`config.mk`:
```
export PLATFORM = asap7
export DESIGN_NAME = fifo_burst_reader
export DESIGN_NICKNAME = d
export VERILOG_FILES = /design/src/rtl/fifo_burst_reader.sv
export SDC_FILE = /design/constraint.sdc
export NUM_CORES = 1
export LEC_CHECK = 0
export BUFFER_PORTS_ARGS = -buffer_cell BUFx2_ASAP7_75t_R
export CAP_MARGIN = 30
export CORE_MARGIN = 1
export CORE_UTILIZATION = 50
export CORNER = BC
export CTS_BUF_LIST = BUFx4_ASAP7_75t_R
export CTS_CLUSTER_SIZE = 12
export DETAILED_ROUTE_END_ITERATION = 12
export PLACE_DENSITY = 0.8
export RECOVER_POWER = 25
export REMOVE_ABC_BUFFERS = 1
export SYNTH_ARGS = -nofsm -noshare
export SYNTH_HDL_FRONTEND = slang
export SYNTH_SLANG_ARGS = --single-unit
```
`constraint.sdc`:
```
# times in ps, capacitances in fF
create_clock -name clk -period 190 [get_ports clk]
set_clock_uncertainty 20 [all_clocks]
set_input_delay 47.5 -clock clk [delete_from_list [all_inputs] [get_ports clk]]
set_output_delay 47.5 -clock clk [all_outputs]
set_load 2 [all_outputs]
```
`src/rtl/fifo_burst_reader.sv`:
```
// fifo_burst_reader: read-side controller for a first-word-fall-through FIFO.
// Waits until a full burst is stored, then drains exactly that many words into a
// registered valid/ready stream and tags the final word of each burst with out_last.
// A flush request lets a short final burst go out.
//
// Handshake: a word moves downstream on every rising edge where out_valid and
// out_ready are both 1. While out_valid=1 and out_ready=0, out_data and out_last
// hold their values. The FIFO side works the same way: fifo_read=1 pops the head
// word at the next edge. fifo_read is only raised while the output register is
// empty or being emptied in the same cycle.
//
// FSM state is visible externally through busy: busy=1 while in BURST or while
// a word waits in the output register.

module fifo_burst_reader #(
   parameter int DATA_WIDTH = 8,
   parameter int FIFO_DEPTH = 16,
   parameter int BURST_LEN  = 4
) (
   input  logic                              clk,
   input  logic                              rst_n,
   output logic                              fifo_read,
   input  logic [DATA_WIDTH-1:0]             fifo_read_data,
   input  logic [$clog2(FIFO_DEPTH+1)-1:0]   fifo_fill_level,
   input  logic                              fifo_empty,
   input  logic                              flush,
   output logic                              out_valid,
   output logic [DATA_WIDTH-1:0]             out_data,
   output logic                              out_last,
   input  logic                              out_ready,
   output logic                              busy,
   output logic [15:0]                       bursts_done
);

   localparam int FILL_W = $clog2(FIFO_DEPTH+1);
   localparam int REM_W  = $clog2(BURST_LEN+1);
   localparam logic [FILL_W-1:0] BURST_FILL = FILL_W'(BURST_LEN);
   localparam logic [REM_W-1:0]  BURST_REM  = REM_W'(BURST_LEN);

   typedef enum logic {
      IDLE  = 1'b0,
      BURST = 1'b1
   } state_t;

   state_t                  state_q, state_d;
   logic [REM_W-1:0]        remaining_q, remaining_d;
   logic                    flush_pending_q, flush_pending_d;
   logic                    out_valid_q, out_valid_d;
   logic [DATA_WIDTH-1:0]   out_data_q, out_data_d;
   logic                    out_last_q, out_last_d;
   logic [15:0]             bursts_done_q, bursts_done_d;
   logic                    pop;
   logic                    start;

   // Next-state, pop strobe and output-register updates.
   always_comb begin
      state_d         = state_q;
      remaining_d     = remaining_q;
      flush_pending_d = flush_pending_q;
      out_valid_d     = out_valid_q;
      out_data_d      = out_data_q;
      out_last_d      = out_last_q;
      bursts_done_d   = bursts_done_q;
      pop             = 1'b0;
      start           = 1'b0;

      // A stored word leaves when downstream takes it and nothing refills the register.
      pop = (state_q == BURST) && (remaining_q != '0) && (!out_valid_q || out_ready);

      if (out_valid_q && out_ready && !pop) begin
         out_valid_d = 1'b0;
         out_last_d  = 1'b0;
      end

      if (out_valid_q && out_ready && out_last_q) begin
         bursts_done_d = bursts_done_q + 16'd1;
      end

      unique case (state_q)
         IDLE: begin
            start = (fifo_fill_level >= BURST_FILL) || (flush_pending_q && !fifo_empty);
            if (start) begin
               state_d = BURST;
               // A short burst is only possible while a flush is pending.
               if (fifo_fill_level < BURST_FILL) begin
                  remaining_d = REM_W'(fifo_fill_level);
               end else begin
                  remaining_d = BURST_REM;
               end
               // This burst takes everything stored, so the flush is satisfied.
               if (fifo_fill_level <= BURST_FILL) begin
                  flush_pending_d = 1'b0;
               end
            end else if (fifo_empty) begin
               flush_pending_d = 1'b0;
            end
         end
         BURST: begin
            if (pop) begin
               out_data_d  = fifo_read_data;
               out_valid_d = 1'b1;
               out_last_d  = (remaining_q == REM_W'(1));
               remaining_d = remaining_q - REM_W'(1);
               // Return to IDLE right away so the next burst can start while
               // the last word still waits in the output register.
               if (remaining_q == REM_W'(1)) begin
                  state_d = IDLE;
               end
            end
         end
         default: begin
            state_d = IDLE;
         end
      endcase

      // A new flush request always wins over a same-cycle clear.
      if (flush) begin
         flush_pending_d = 1'b1;
      end
   end

   // State and datapath registers with asynchronous active-low reset.
   always_ff @(posedge clk or negedge rst_n) begin
      if (!rst_n) begin
         state_q         <= IDLE;
         remaining_q     <= '0;
         flush_pending_q <= 1'b0;
         out_valid_q     <= 1'b0;
         out_data_q      <= '0;
         out_last_q      <= 1'b0;
         bursts_done_q   <= '0;
      end else begin
         state_q         <= state_d;
         remaining_q     <= remaining_d;
         flush_pending_q <= flush_pending_d;
         out_valid_q     <= out_valid_d;
         out_data_q      <= out_data_d;
         out_last_q      <= out_last_d;
         bursts_done_q   <= bursts_done_d;
      end
   end

   assign fifo_read   = pop;
   assign out_valid   = out_valid_q;
   assign out_data    = out_data_q;
   assign out_last    = out_last_q;
   assign bursts_done = bursts_done_q;
   assign busy        = (state_q == BURST) || out_valid_q;

endmodule

```
==> results.txt, run 1 <==
The tool flagged a number of max-cap violations equal to 0. The actual transition at the worst max-transition pin works out to 107.2 ps. For the placer's final routability congestion estimate, the log shows 0.5288. Setup violations remaining at the end of the flow were counted as 8. The wire length of the first global-routing pass was 748 um; the switching power of the nets was 0.0004601 W. The number of ports placed on the die boundary was 46. The core region is 43.04 um2. The iteration-0 DRC count of the detailed router is 15, and the pin count of the biggest net entering global routing is 32. For the number of failing hold endpoints at the final stage, the log shows 0. In this run the vertical extent of the chip is 8.709 um. In the synthesized netlist, the number of instances is 153.

In this run the remaining antenna-violating nets after routing total 0. The worst path in the final design needs a cycle of 225.4 ps, including I/O delays and setup. The flow ran to the end, but the final reports show violations. The cell at the root of the clock tree is BUFx4_ASAP7_75t_R. The logs give 17.84 nW for the leakage power and 5 for the total clock buffers created by CTS. Most frequent standard cell in the layout excluding fill and tap cells: BUFx3_ASAP7_75t_R. The total count of max-transition violations in the final report is 0, and the fraction of final layout cells with drive strength greater than 1 is 0.5090.

The overall track demand over capacity in global routing was 0.07695; the remaining max-slew budget at the tightest pin was 0.6649. Data arrives at the worst endpoint at 158 ps. The fraction of power consumed by combinational cells is 0.578, and the minimum setup slack after placement is -10.45 ps.

The largest individual stage delay along the critical path comes from the cell DFFASRHQNx1_ASAP7_75t_R. The floorplan has 24 rows. The most used flip-flop cell after synthesis was DFFASRHQNx1_ASAP7_75t_R. The run gives -35.37 ps as the smallest setup slack after layout. Most prevalent standard cell on the critical path: BUFx3_ASAP7_75t_R. The number of antenna diodes in the final layout is 0. Along the worst path, the maximum fanout reaches 2. A synthesized cell averages 0.1471 um2. Setup repair after global routing could not meet its margin everywhere.

The top cell types in the final layout, fill and taps aside, are BUFx3_ASAP7_75t_R, BUFx2_ASAP7_75t_R, DFFASRHQNx1_ASAP7_75t_R, TIEHIx1_ASAP7_75t_R, INVx1_ASAP7_75t_R. On the critical path the largest part of the delay comes from flip-flops. The classification of the worst-slack hold path was input pin to asynchronous set/reset pin. The clock transition time at the flip-flop clock pins of the worst setup and hold paths came out at 13 ps. The later pin in the worst-skew pair is clocked with a latency of 39 ps. The total of warnings raised by yosys is 1, and the horizontal die dimension is 8.709 um. Internal power comes to 0.0008595 W. At the worst endpoint, the required time is 123 ps.

The effective utilization at floorplan came out at 0.5230. After filler insertion, the fill cell instance count of the layout stands at 237. Dividing the detail-routed via count by the number of cells gives 5.458. After detailed routing, the average wire length per cell comes to 1.437 um. The total DRC errors in the routed layout was 0. The proportion of total power due to net switching works out to 0.3487.

The type of the setup path with the least slack is flip-flop to primary output. The run gives 30.21 um2 as the post-detailed-placement cell area. The floorplan step defined a die boundary enclosing 75.85 um2. For this run, the detailed router's first-pass iteration total came to 3. The via count of the first global-routing pass was 1724; the HPWL reported at the end of detailed placement was 324.5 um.

For the part of the Yosys area used for sequential elements, the log shows 0.5220. The post-route fraction of the period consumed by the critical path was 1.186. The clock net in this run drives a total of 31 sinks. The number of buffers on the longest clock path came out at 2.

For this block, the routed nets add up to 467 um of wire. The tools report the final standard cell utilization of the core as 0.7761. Buffers placed on the I/O ports in this run total 45. The via count is 1774, and the number of unique standard cell types used by synthesis is 26. Level count of the clock H-tree: 2.

Launching element type of the critical path: a flip-flop. TritonCTS built the clock tree. IR analysis of the VDD net gives a maximum drop of 7403 uV. The sequential power share was 0.308; the fraction of registers with async set/reset was 1.000.

The run gives 22.51 um2 as the netlist area before placement. Timing would allow up to 4437 MHz. The signal on the critical path passes through BUFx3, NOR2x2, OR3x1, INVx1, BUFx3. Number of synthesized register bits: 31. In this run the power density over the cells is 39510 nW/um2. The finished cells cover 33.40 um2. The critical path contains buffers and inverters numbering 3 combined.

For the part of the power in the clock network, the log shows 0.114. The critical path capture point type was a primary output. In this design, the stage delay of the slowest critical-path cell is 43 ps.

In the final design database the tool counted 296 nets. The checks that failed: setup timing. Compared with the post-synthesis result, the final layout area differs by 48.38%. Total overflow reported by the global router: 0.
-- power groups by stage --
stage | combinational [W] | clock, W | sequential [W]
CTS | 0.000709 | 0.000152 | 0.000407
floorplan | 0.000364 | 0 | 0.000441
global route | 0.000797 | 0.000159 | 0.000411
finish | 0.000763 | 0.000150 | 0.000406
global placement | 0.000638 | 0 | 0.000408
detailed placement | 0.000642 | 0 | 0.000411
-- per-stage QoR --
| stage | hold slack (ps) | TNS [ps] | power [W] | instances |
|---|---|---|---|---|
| after global placement | 21.71 | -56.24 | 0.001046 | 296 |
| final | 4.780 | -101.0 | 0.001320 | 325 |
| after detailed placement | 21.95 | -70.55 | 0.001053 | 296 |
| after CTS | 0.1795 | -90.14 | 0.001268 | 313 |
| after floorplan | 10.60 | -263.2 | 0.0008053 | 179 |
| after global routing | 4.632 | -150.1 | 0.001367 | 325 |
-- worst paths after layout --
path / startpoint / endpoint / slack, ps / depth (start not counted)
min in group clk: flush / flush_pending_q$_DFFE_PN0P_ / 11 / 3
setup / recovery: out_valid$_DFF_PN0_ / fifo_read / -35 / 5
setup reg to reg: bursts_done[2]$_DFFE_PN0P_ / bursts_done[6]$_DFFE_PN0P_ / -4 / 4
hold reg to reg: bursts_done[15]$_DFFE_PN0P_ / bursts_done[15]$_DFFE_PN0P_ / 22 / 2
hold / removal: rst_n / bursts_done[12]$_DFFE_PN0P_ / 5 / 1
max in group asynchronous: rst_n / out_data[5]$_DFFE_PN0P_ / 124 / 1
-- cells by family after synthesis --
kind of cell	share of synthesized area
buf+inv	0.08549
flops	0.5220
simple gates	0.1885
other cells	0.001943
xor+xnor	0.08808
compound gates	0.1140
-- metal layers --
metal	routed length, um	GRT usage
M2	162	0.1561
M3	242	0.1538
M4	39	0.02971
M5	23	0.03733
M6	0	0
M7	0	0
-- cells in the mapped netlist, drive strengths merged (2+ instances only) --
cell,n,area share
OR4,9,0.042
OR3,12,0.048
AO21,12,0.047
DFFASRHQN,31,0.52
XNOR2,12,0.088
NOR2,5,0.019
OA22,2,0.013
OAI21,4,0.021
BUF,4,0.017
OA21,2,0.0091
NAND2,4,0.016
OR2,2,0.0078
AND2,12,0.047
INV,35,0.068
-- final cells by class --
type,instances,area [um2],share of cell area
flip-flops and latches,31,11.75,0.3518
multi-input cells,83,9.083,0.2719
repair buffers,91,7.509,0.2248
inverters,35,1.691,0.05063
well taps,48,1.400,0.04190
tie cells,31,1.356,0.04059
clock buffers,6,0.6124,0.01833
-- flip-flops by register name, summed over array words and instances, names as in the netlist --
name	count
bursts_done	16
out_valid	1
state_q	1
out_last	1
flush_pending_q	1
remaining_q	3
out_data	8
-- what timing repair did --
item / CTS / global route
gates cloned: 1 / 0
endpoints found under the setup margin: 19 / 26
setup buffers: 4 / 11
endpoints found under the hold margin: 7 / 2
pin swaps: 6 / 6
resized for setup: 19 / 12
hold buffers: 7 / 2
Power figures use the tool's default switching activity.
==> run 2, diff against run 1 <==
MAX_ROUTING_LAYER = M5   (was default)
==> run 2 against run 1 <==
  * The flow still finishes with violations (setup timing)
  * Sequential share of layout area shrank 0.26 points
  * Hold slack lost 1.9 ps
  * Core utilization grew 0.58 points
  * Power grew 2.5%
  * Highest routed layer unchanged
  * Combinational power grew 3.1%
  * Count of clock-buffer cells in the layout is the same
  * Fmax grew 0.16%
  * Final area grew 0.74%
  * First-iteration DRC count shrank 33%
==> results.txt, run 2 (same netlist as run 1, synthesis figures left out) <==
The vertical extent of the die works out to 8.709 um (unchanged). The total count of max-transition violations in the final report is 0 (unchanged). The total non-filler cell area in the finished layout was 33.65 um2 (+0.74%).

The tools report the effective utilization at floorplan as 0.5230 (unchanged). Setup repair after global routing could not meet its margin everywhere. For the critical path required time, the log shows 123 ps (about the same).

The flow ran to the end, but the final reports show violations. The logs give 3 (-5) for the count of final setup violators and 2 (unchanged) for the number of buffers on the longest clock path. Fraction of final layout cells with drive strength greater than 1: 0.5125 (+0.003430).

The tools report the number of ports placed on the die boundary as 46 (unchanged). The mean routed wirelength per cell was 1.410 um (-1.9%); the count of antenna diodes in the layout was 0 (unchanged). The logs give 0 (unchanged) for the number of failing hold endpoints at the final stage and -35.01 ps (+0.3569 ps) for the smallest setup slack after layout. The die area is 75.85 um2 (unchanged). The maximum VDD drop was 7048 uV (-4.8%); the flip-flop count of the largest register, all copies and words added was 16 (unchanged).

The tools report the launching element type of the critical path as a flip-flop. For the via count of the first global-routing pass, the log shows 1729 (+0.29%). The checks that failed: setup timing. The final total negative setup slack came out at -86.84 ps (+14.15 ps). The run gives 3 (unchanged) as the iteration count of the initial detailed-routing pass. The most frequent standard cell in the layout excluding fill and tap cells was BUFx3_ASAP7_75t_R.

The total DRC errors in the routed layout came out at 0 (unchanged). The total clock buffers created by CTS was 5 (unchanged). The tools report the detailed-route wire length as 464 um (-0.64%).

Cell at the root of the clock tree: BUFx4_ASAP7_75t_R. The tools report the total overflow reported by the global router as 0 (unchanged). The shortest clock period the worst path allows after layout is 225.0 ps (-0.3569 ps). The count of buffers from port buffering works out to 45 (unchanged).

The worst setup path is captured at a primary output. The core region area is 43.04 um2 (unchanged), and the count of maximum capacitance violations is 0 (unchanged). The wire length of the first global-routing pass is 747 um (-0.13%), and the iteration-0 DRC count of the detailed router is 10 (-5). The worst setup path is of the flip-flop to primary output kind.

The tools report the post-detailed-route count of antenna-violating nets as 0 (unchanged). The post-route fraction of the period consumed by the critical path is 1.184 (-0.001878), and the pin count of the biggest net entering global routing is 32 (unchanged). In the layout the commonest cells are BUFx3_ASAP7_75t_R, BUFx2_ASAP7_75t_R, DFFASRHQNx1_ASAP7_75t_R, TIEHIx1_ASAP7_75t_R, INVx1_ASAP7_75t_R.

The TritonCTS sink count is 31 (unchanged). TritonCTS built the clock tree. The clock transition time at the flip-flop clock pins of the worst setup and hold paths was 14 ps (about the same); the leakage power was 17.84 nW (about the same).

The level count of the clock H-tree is 2 (unchanged), and the remaining max-slew budget at the tightest pin is 0.6846 (+0.01970). The data arrival time of the critical path came out at 158 ps (about the same). The post-detailed-placement cell area was 30.21 um2 (unchanged). The insertion delay to the later sink of the worst-skew pair came out at 40 ps (about the same). The logs give 0.5844 (+11%) for the placer's final routability congestion estimate and 1766 (-0.45%) for the via count. The classification of the worst-slack hold path is input pin to asynchronous set/reset pin. The horizontal die dimension works out to 8.709 um (unchanged). The total power of the final layout was 0.001352 W (+2.5%); the maximum clock frequency was 4444 MHz (+0.16%).

Detailed-route vias per instance: 5.368 (-1.7%). The overall track demand over capacity in global routing is 0.1007 (+0.02376). The run gives 298 (+0.68%) as the number of nets in the layout.

The filler cell count is 217 (-8.4%), and the total power density per cell area is 40180 nW/um2 (+1.7%). The actual transition at the worst max-transition pin was 100.9 ps (-6.303 ps). The maximum fanout count along the critical path works out to 2 (unchanged). The run gives 322.1 um (-0.74%) as the HPWL reported at the end of detailed placement. The run gives 24 (unchanged) as the number of placement rows. The area growth from synthesis to layout is 49.48%.
==> run 2: cell types whose count changed in the layout (fill, tap and decap cells not counted), sizes merged <==
cell	previous run	this run
INV	35	37
BUF	97	99
==> run 2: path summary, 6_finish.rpt <==
path                                        startpoint  cells past startpoint                           to  slack (ps)
max                                out_valid$_DFF_PN0_                      5                    fifo_read         -35
min                                              rst_n                      1  bursts_done[12]$_DFFE_PN0P_           3
max reg2reg                 bursts_done[1]$_DFFE_PN0P_                      4   bursts_done[6]$_DFFE_PN0P_         0.6
min reg2reg                bursts_done[15]$_DFFE_PN0P_                      2  bursts_done[15]$_DFFE_PN0P_          22
max in group asynchronous                        rst_n                      1   remaining_q[0]$_DFFE_PN0P_         127
min in group clk                                 flush                      3  flush_pending_q$_DFFE_PN0P_          10
==> run 2: power breakdown <==
part	switching [W]	leakage (nW)	internal, W
combinational	0.000346	13.6	0.000441
sequential	0.0000433	3.67	0.000360
clock	0.0000825	0.522	0.0000785
==> run 2: layout make-up <==
type                       count  area [um2]  area share
sequential                    31       11.75      0.3492
tap                           48       1.400     0.04159
clock inverter                 2      0.1166    0.003466
inverter                      35       1.691     0.05026
clock buffer                   6      0.6124     0.01820
multi-input combinational     83       9.040      0.2686
tie                           31       1.356     0.04029
timing repair buffer          93       7.684      0.2283
==> run 2: metal layers <==
metal | global-route usage | part of all wire | up-vias | routed length, um
M7 | - | 0 | - | 0
M6 | - | 0 | 0 | 0
M5 | 0.03167 | 0.043 | 0 | 20
M4 | 0.03350 | 0.082 | 32 | 38
M3 | 0.1621 | 0.53 | 108 | 247
M2 | 0.1496 | 0.34 | 920 | 158
M1 | - | - | 706 | -
==> run 2: timing repair <==
action                                 in CTS  in global routing
setup buffers                               8                  9
gates resized for setup                    17                 14
hold buffers                                9                  0
setup endpoints to repair                  20                 26
endpoints found under the hold margin       9                  0
pin swaps                                   5                  5
cloned                                      1                  0
==> run 2: worst max-delay path: stages, from the launching register on <==
cell and delay [ps]:
DFFASRHQNx1_ASAP7_75t_R 43, BUFx3_ASAP7_75t_R 17, NOR2x2_ASAP7_75t_R 7, OR3x1_ASAP7_75t_R 24
INVx1_ASAP7_75t_R 10, BUFx3_ASAP7_75t_R 15
==> run 2: per-stage QoR <==
stage                     instances  worst slack (ps)  utilization  hold WS, ps
after global placement          296            -8.898       0.7019        21.72
after CTS                       321            -36.68       0.7591        4.167
after detailed placement        296            -10.11       0.7019        21.96
final                           329            -35.01       0.7818        2.885
after global routing            329            -41.90       0.7818        3.330
after floorplan                 179            -28.70            -        10.60
==> run 3, diff against run 2 <==
PLACE_DENSITY = 0.77   (was 0.8)
clock period = 215 ps   (was 190 ps; I/O delays follow)
==> run 3 against run 2 <==
  * The flow still finishes with violations (setup timing)
  * Via count fell by 10%
  * Cell count fell by 10%
  * Wire length fell by 13%
  * First-iteration DRC count rose by 120%
  * Sequential share of layout area rose by 3.7 points
  * Critical path type unchanged
  * Global-route usage fell by 1.1 points
  * Worst setup slack improved by 26 ps
  * Non-clock buffer count fell by 33
  * Flip-flop and latch count did not move
==> results.txt, run 3 (same netlist as run 1, synthesis figures left out) <==
The flow ran to the end, but the final reports show violations. The checks that failed: setup timing. The flip-flop count of the largest register, all copies and words added came out at 16 (unchanged). The run gives 0 (-9) as the total of hold buffers inserted after clock tree synthesis.

Setup repair after global routing could not meet its margin everywhere. TritonCTS built the clock tree. The fraction of final layout cells with drive strength greater than 1 came out at 0.4073 (-0.1052). The count of buffers from port buffering is 45 (unchanged). The worst setup path is captured at a primary output. The level count of the clock H-tree was 2 (unchanged); the insertion delay to the later sink of the worst-skew pair was 40 ps (about the same).

Traced cell by cell, the critical path runs through NOR2x1, OR3x1, INVx1, BUFx3. The filler cell count was 240 (+11%); the data arrival time of the critical path was 150 ps (-7 ps). The logs give 75.85 um2 (unchanged) for the die area and 6764 uV (-4.0%) for the maximum VDD drop. For the finished layout, the period the worst path requires is 223.9 ps. The classification of the worst-slack hold path is input pin to flip-flop. The logs give 46 (unchanged) for the number of ports placed on the die boundary and 265 (-11%) for the number of nets in the layout. The critical path required time is 141 ps (+19 ps). The HPWL reported at the end of detailed placement is 305.6 um (-5.1%), and the delay of the slowest critical-path stage is 45 ps (+2 ps). The type of the setup path with the least slack is flip-flop to primary output. The beginning of the worst register-to-register path was out_valid$_DFF_PN0_. The number of buffers on the longest clock path was 2 (unchanged); the leakage power was 15.01 nW (-16%).

In this run the worst setup path begins at out_valid$_DFF_PN0_. The pin count of the biggest net entering global routing is 32 (unchanged), and the number of failing hold endpoints at the final stage is 0 (unchanged). The iteration-0 DRC count of the detailed router is 22 (+12).

The tools report the cell at the root of the clock tree as BUFx4_ASAP7_75t_R. In the layout the commonest cells are BUFx2_ASAP7_75t_R, INVx1_ASAP7_75t_R, DFFASRHQNx1_ASAP7_75t_R, TIEHIx1_ASAP7_75t_R, BUFx3_ASAP7_75t_R. For this design, the slowest cell found on the critical path is DFFASRHQNx1_ASAP7_75t_R. The tools report the core region area as 43.04 um2 (unchanged). The count of antenna diodes in the layout was 0 (unchanged). For the remaining max-slew budget at the tightest pin, the log shows 0.6701 (-0.01446). The post-route fraction of the period consumed by the critical path was 1.042; the iteration count of the initial detailed-routing pass was 2 (-1). The effective utilization at floorplan was 0.5230 (unchanged). The logs give 5 (unchanged) for the total clock buffers created by CTS and 30.43 um2 (-9.6%) for the total non-filler cell area in the finished layout.

The final hold slack came out at 3.032 ps (+0.1471 ps). The tools report the smallest setup slack after layout as -8.928 ps (+26.08 ps). The post-synthesis to final-layout area growth was 35.17%. The tools report the placer's final routability congestion estimate as 0.5549 (-5.0%). For the maximum clock frequency, the log shows 4466 MHz. The cell family contributing the most delay on the critical path is flip-flops. The post-detailed-placement cell area was 29.25 um2 (-3.2%); the via count was 1589 (-10%).

The number of buffers and inverters on the critical path is 2 (-1). The total overflow reported by the global router was 0 (unchanged); the mean routed wirelength per cell was 1.358 um (-3.7%). The total power density per cell area was 34400 nW/um2 (-14%); the actual transition at the worst max-transition pin was 105.6 ps (+4.628 ps). For the wire length of the first global-routing pass, the log shows 663 um (-11%).

Detailed-route wire length: 402 um (-13%). The tools report the launching element type of the critical path as a flip-flop. The clock transition time at the flip-flop clock pins of the worst setup and hold paths is 15 ps (about the same), and the detailed-route vias per instance is 5.368 (about the same). The tools report the total power of the final layout as 0.001047 W (-23%). The worst hold path begins at flush. The library cell used most frequently in the layout, excluding fill and tap cells, is BUFx2_ASAP7_75t_R. The TritonCTS sink count came out at 31 (unchanged). The total count of max-transition violations in the final report is 0 (unchanged), and the vertical extent of the die is 8.709 um (unchanged). For the worst-case register-to-register setup slack, the log shows 6 ps (+6 ps).

For the number of placement rows, the log shows 24 (unchanged). The total DRC errors in the routed layout was 0 (unchanged). The count of final setup violators is 1 (-2), and the overall track demand over capacity in global routing is 0.08975 (-0.01096).

The logs give 0 (unchanged) for the post-detailed-route count of antenna-violating nets and 0 (unchanged) for the count of maximum capacitance violations. Via count of the first global-routing pass: 1511 (-13%). The horizontal die dimension works out to 8.709 um (unchanged). Maximum fanout count along the critical path: 2 (unchanged).
==> run 3: per-stage QoR <==
stage | setup WS, ps | TNS (ps) | util | instances
finish | -8.928 | -8.928 | 0.7070 | 296
global route | -15.66 | -17.29 | 0.7070 | 296
CTS | -10.97 | -10.97 | 0.7016 | 295
detailed placement | 10.49 | 0 | 0.6795 | 285
global placement | 11.12 | 0 | 0.6795 | 285
floorplan | -4.606 | -10.46 | - | 179
==> run 3: layout make-up <==
class,instances,area (um2),area share
Timing Repair Buffer,60,4.695,0.1543
Inverter,35,1.545,0.05079
Sequential cell,31,11.75,0.3862
Clock buffer,6,0.6124,0.02012
Multi-Input combinational cell,83,8.952,0.2942
Tap cell,48,1.400,0.04600
Clock inverter,2,0.1166,0.003833
Tie cell,31,1.356,0.04456
==> run 3: per-layer routing <==
metal	vias up	GRT usage	wire length (um)
M1	637	-	-
M2	824	0.1380	140
M3	94	0.1385	213
M4	34	0.02593	28
M5	0	0.03507	20
M6	0	-	0
M7	-	-	0
==> run 3: what timing repair did <==
item | 4_1_cts | 5_1_grt
gates cloned | 0 | 1
resized for setup | 3 | 4
endpoints found under the setup margin | 1 | 7
pin swaps | 1 | 2
setup buffers | 2 | 0
endpoints found under the hold margin | 0 | 0
==> run 3: final timing paths <==
path,endpoint,cells past startpoint
worst max-delay path,fifo_read,4
worst min-delay path,flush_pending_q$_DFFE_PN0P_,2
worst max register to register,bursts_done[6]$_DFFE_PN0P_,5
worst min register to register,bursts_done[15]$_DFFE_PN0P_,2
max in group asynchronous,out_data[5]$_DFFE_PN0P_,1
min in group asynchronous,bursts_done[10]$_DFFE_PN0P_,1
==> run 3: report_power, final <==
group / internal (W) / switching (W) / leakage (nW)
Combinational: 0.000281 / 0.000257 / 10.8
Clock: 0.0000694 / 0.0000745 / 0.522
Sequential: 0.000319 / 0.0000467 / 3.67
Total: 0.000669 / 0.000378 / 15.0
==> run 3: worst reg2reg max path, delay by kind of cell, from the launching register on <==
family	cells	stage delay, ps
buffers and inverters	1	18
DFF	1	46
xor gates and xnor gates	1	21
and+or+nand+nor	3	91
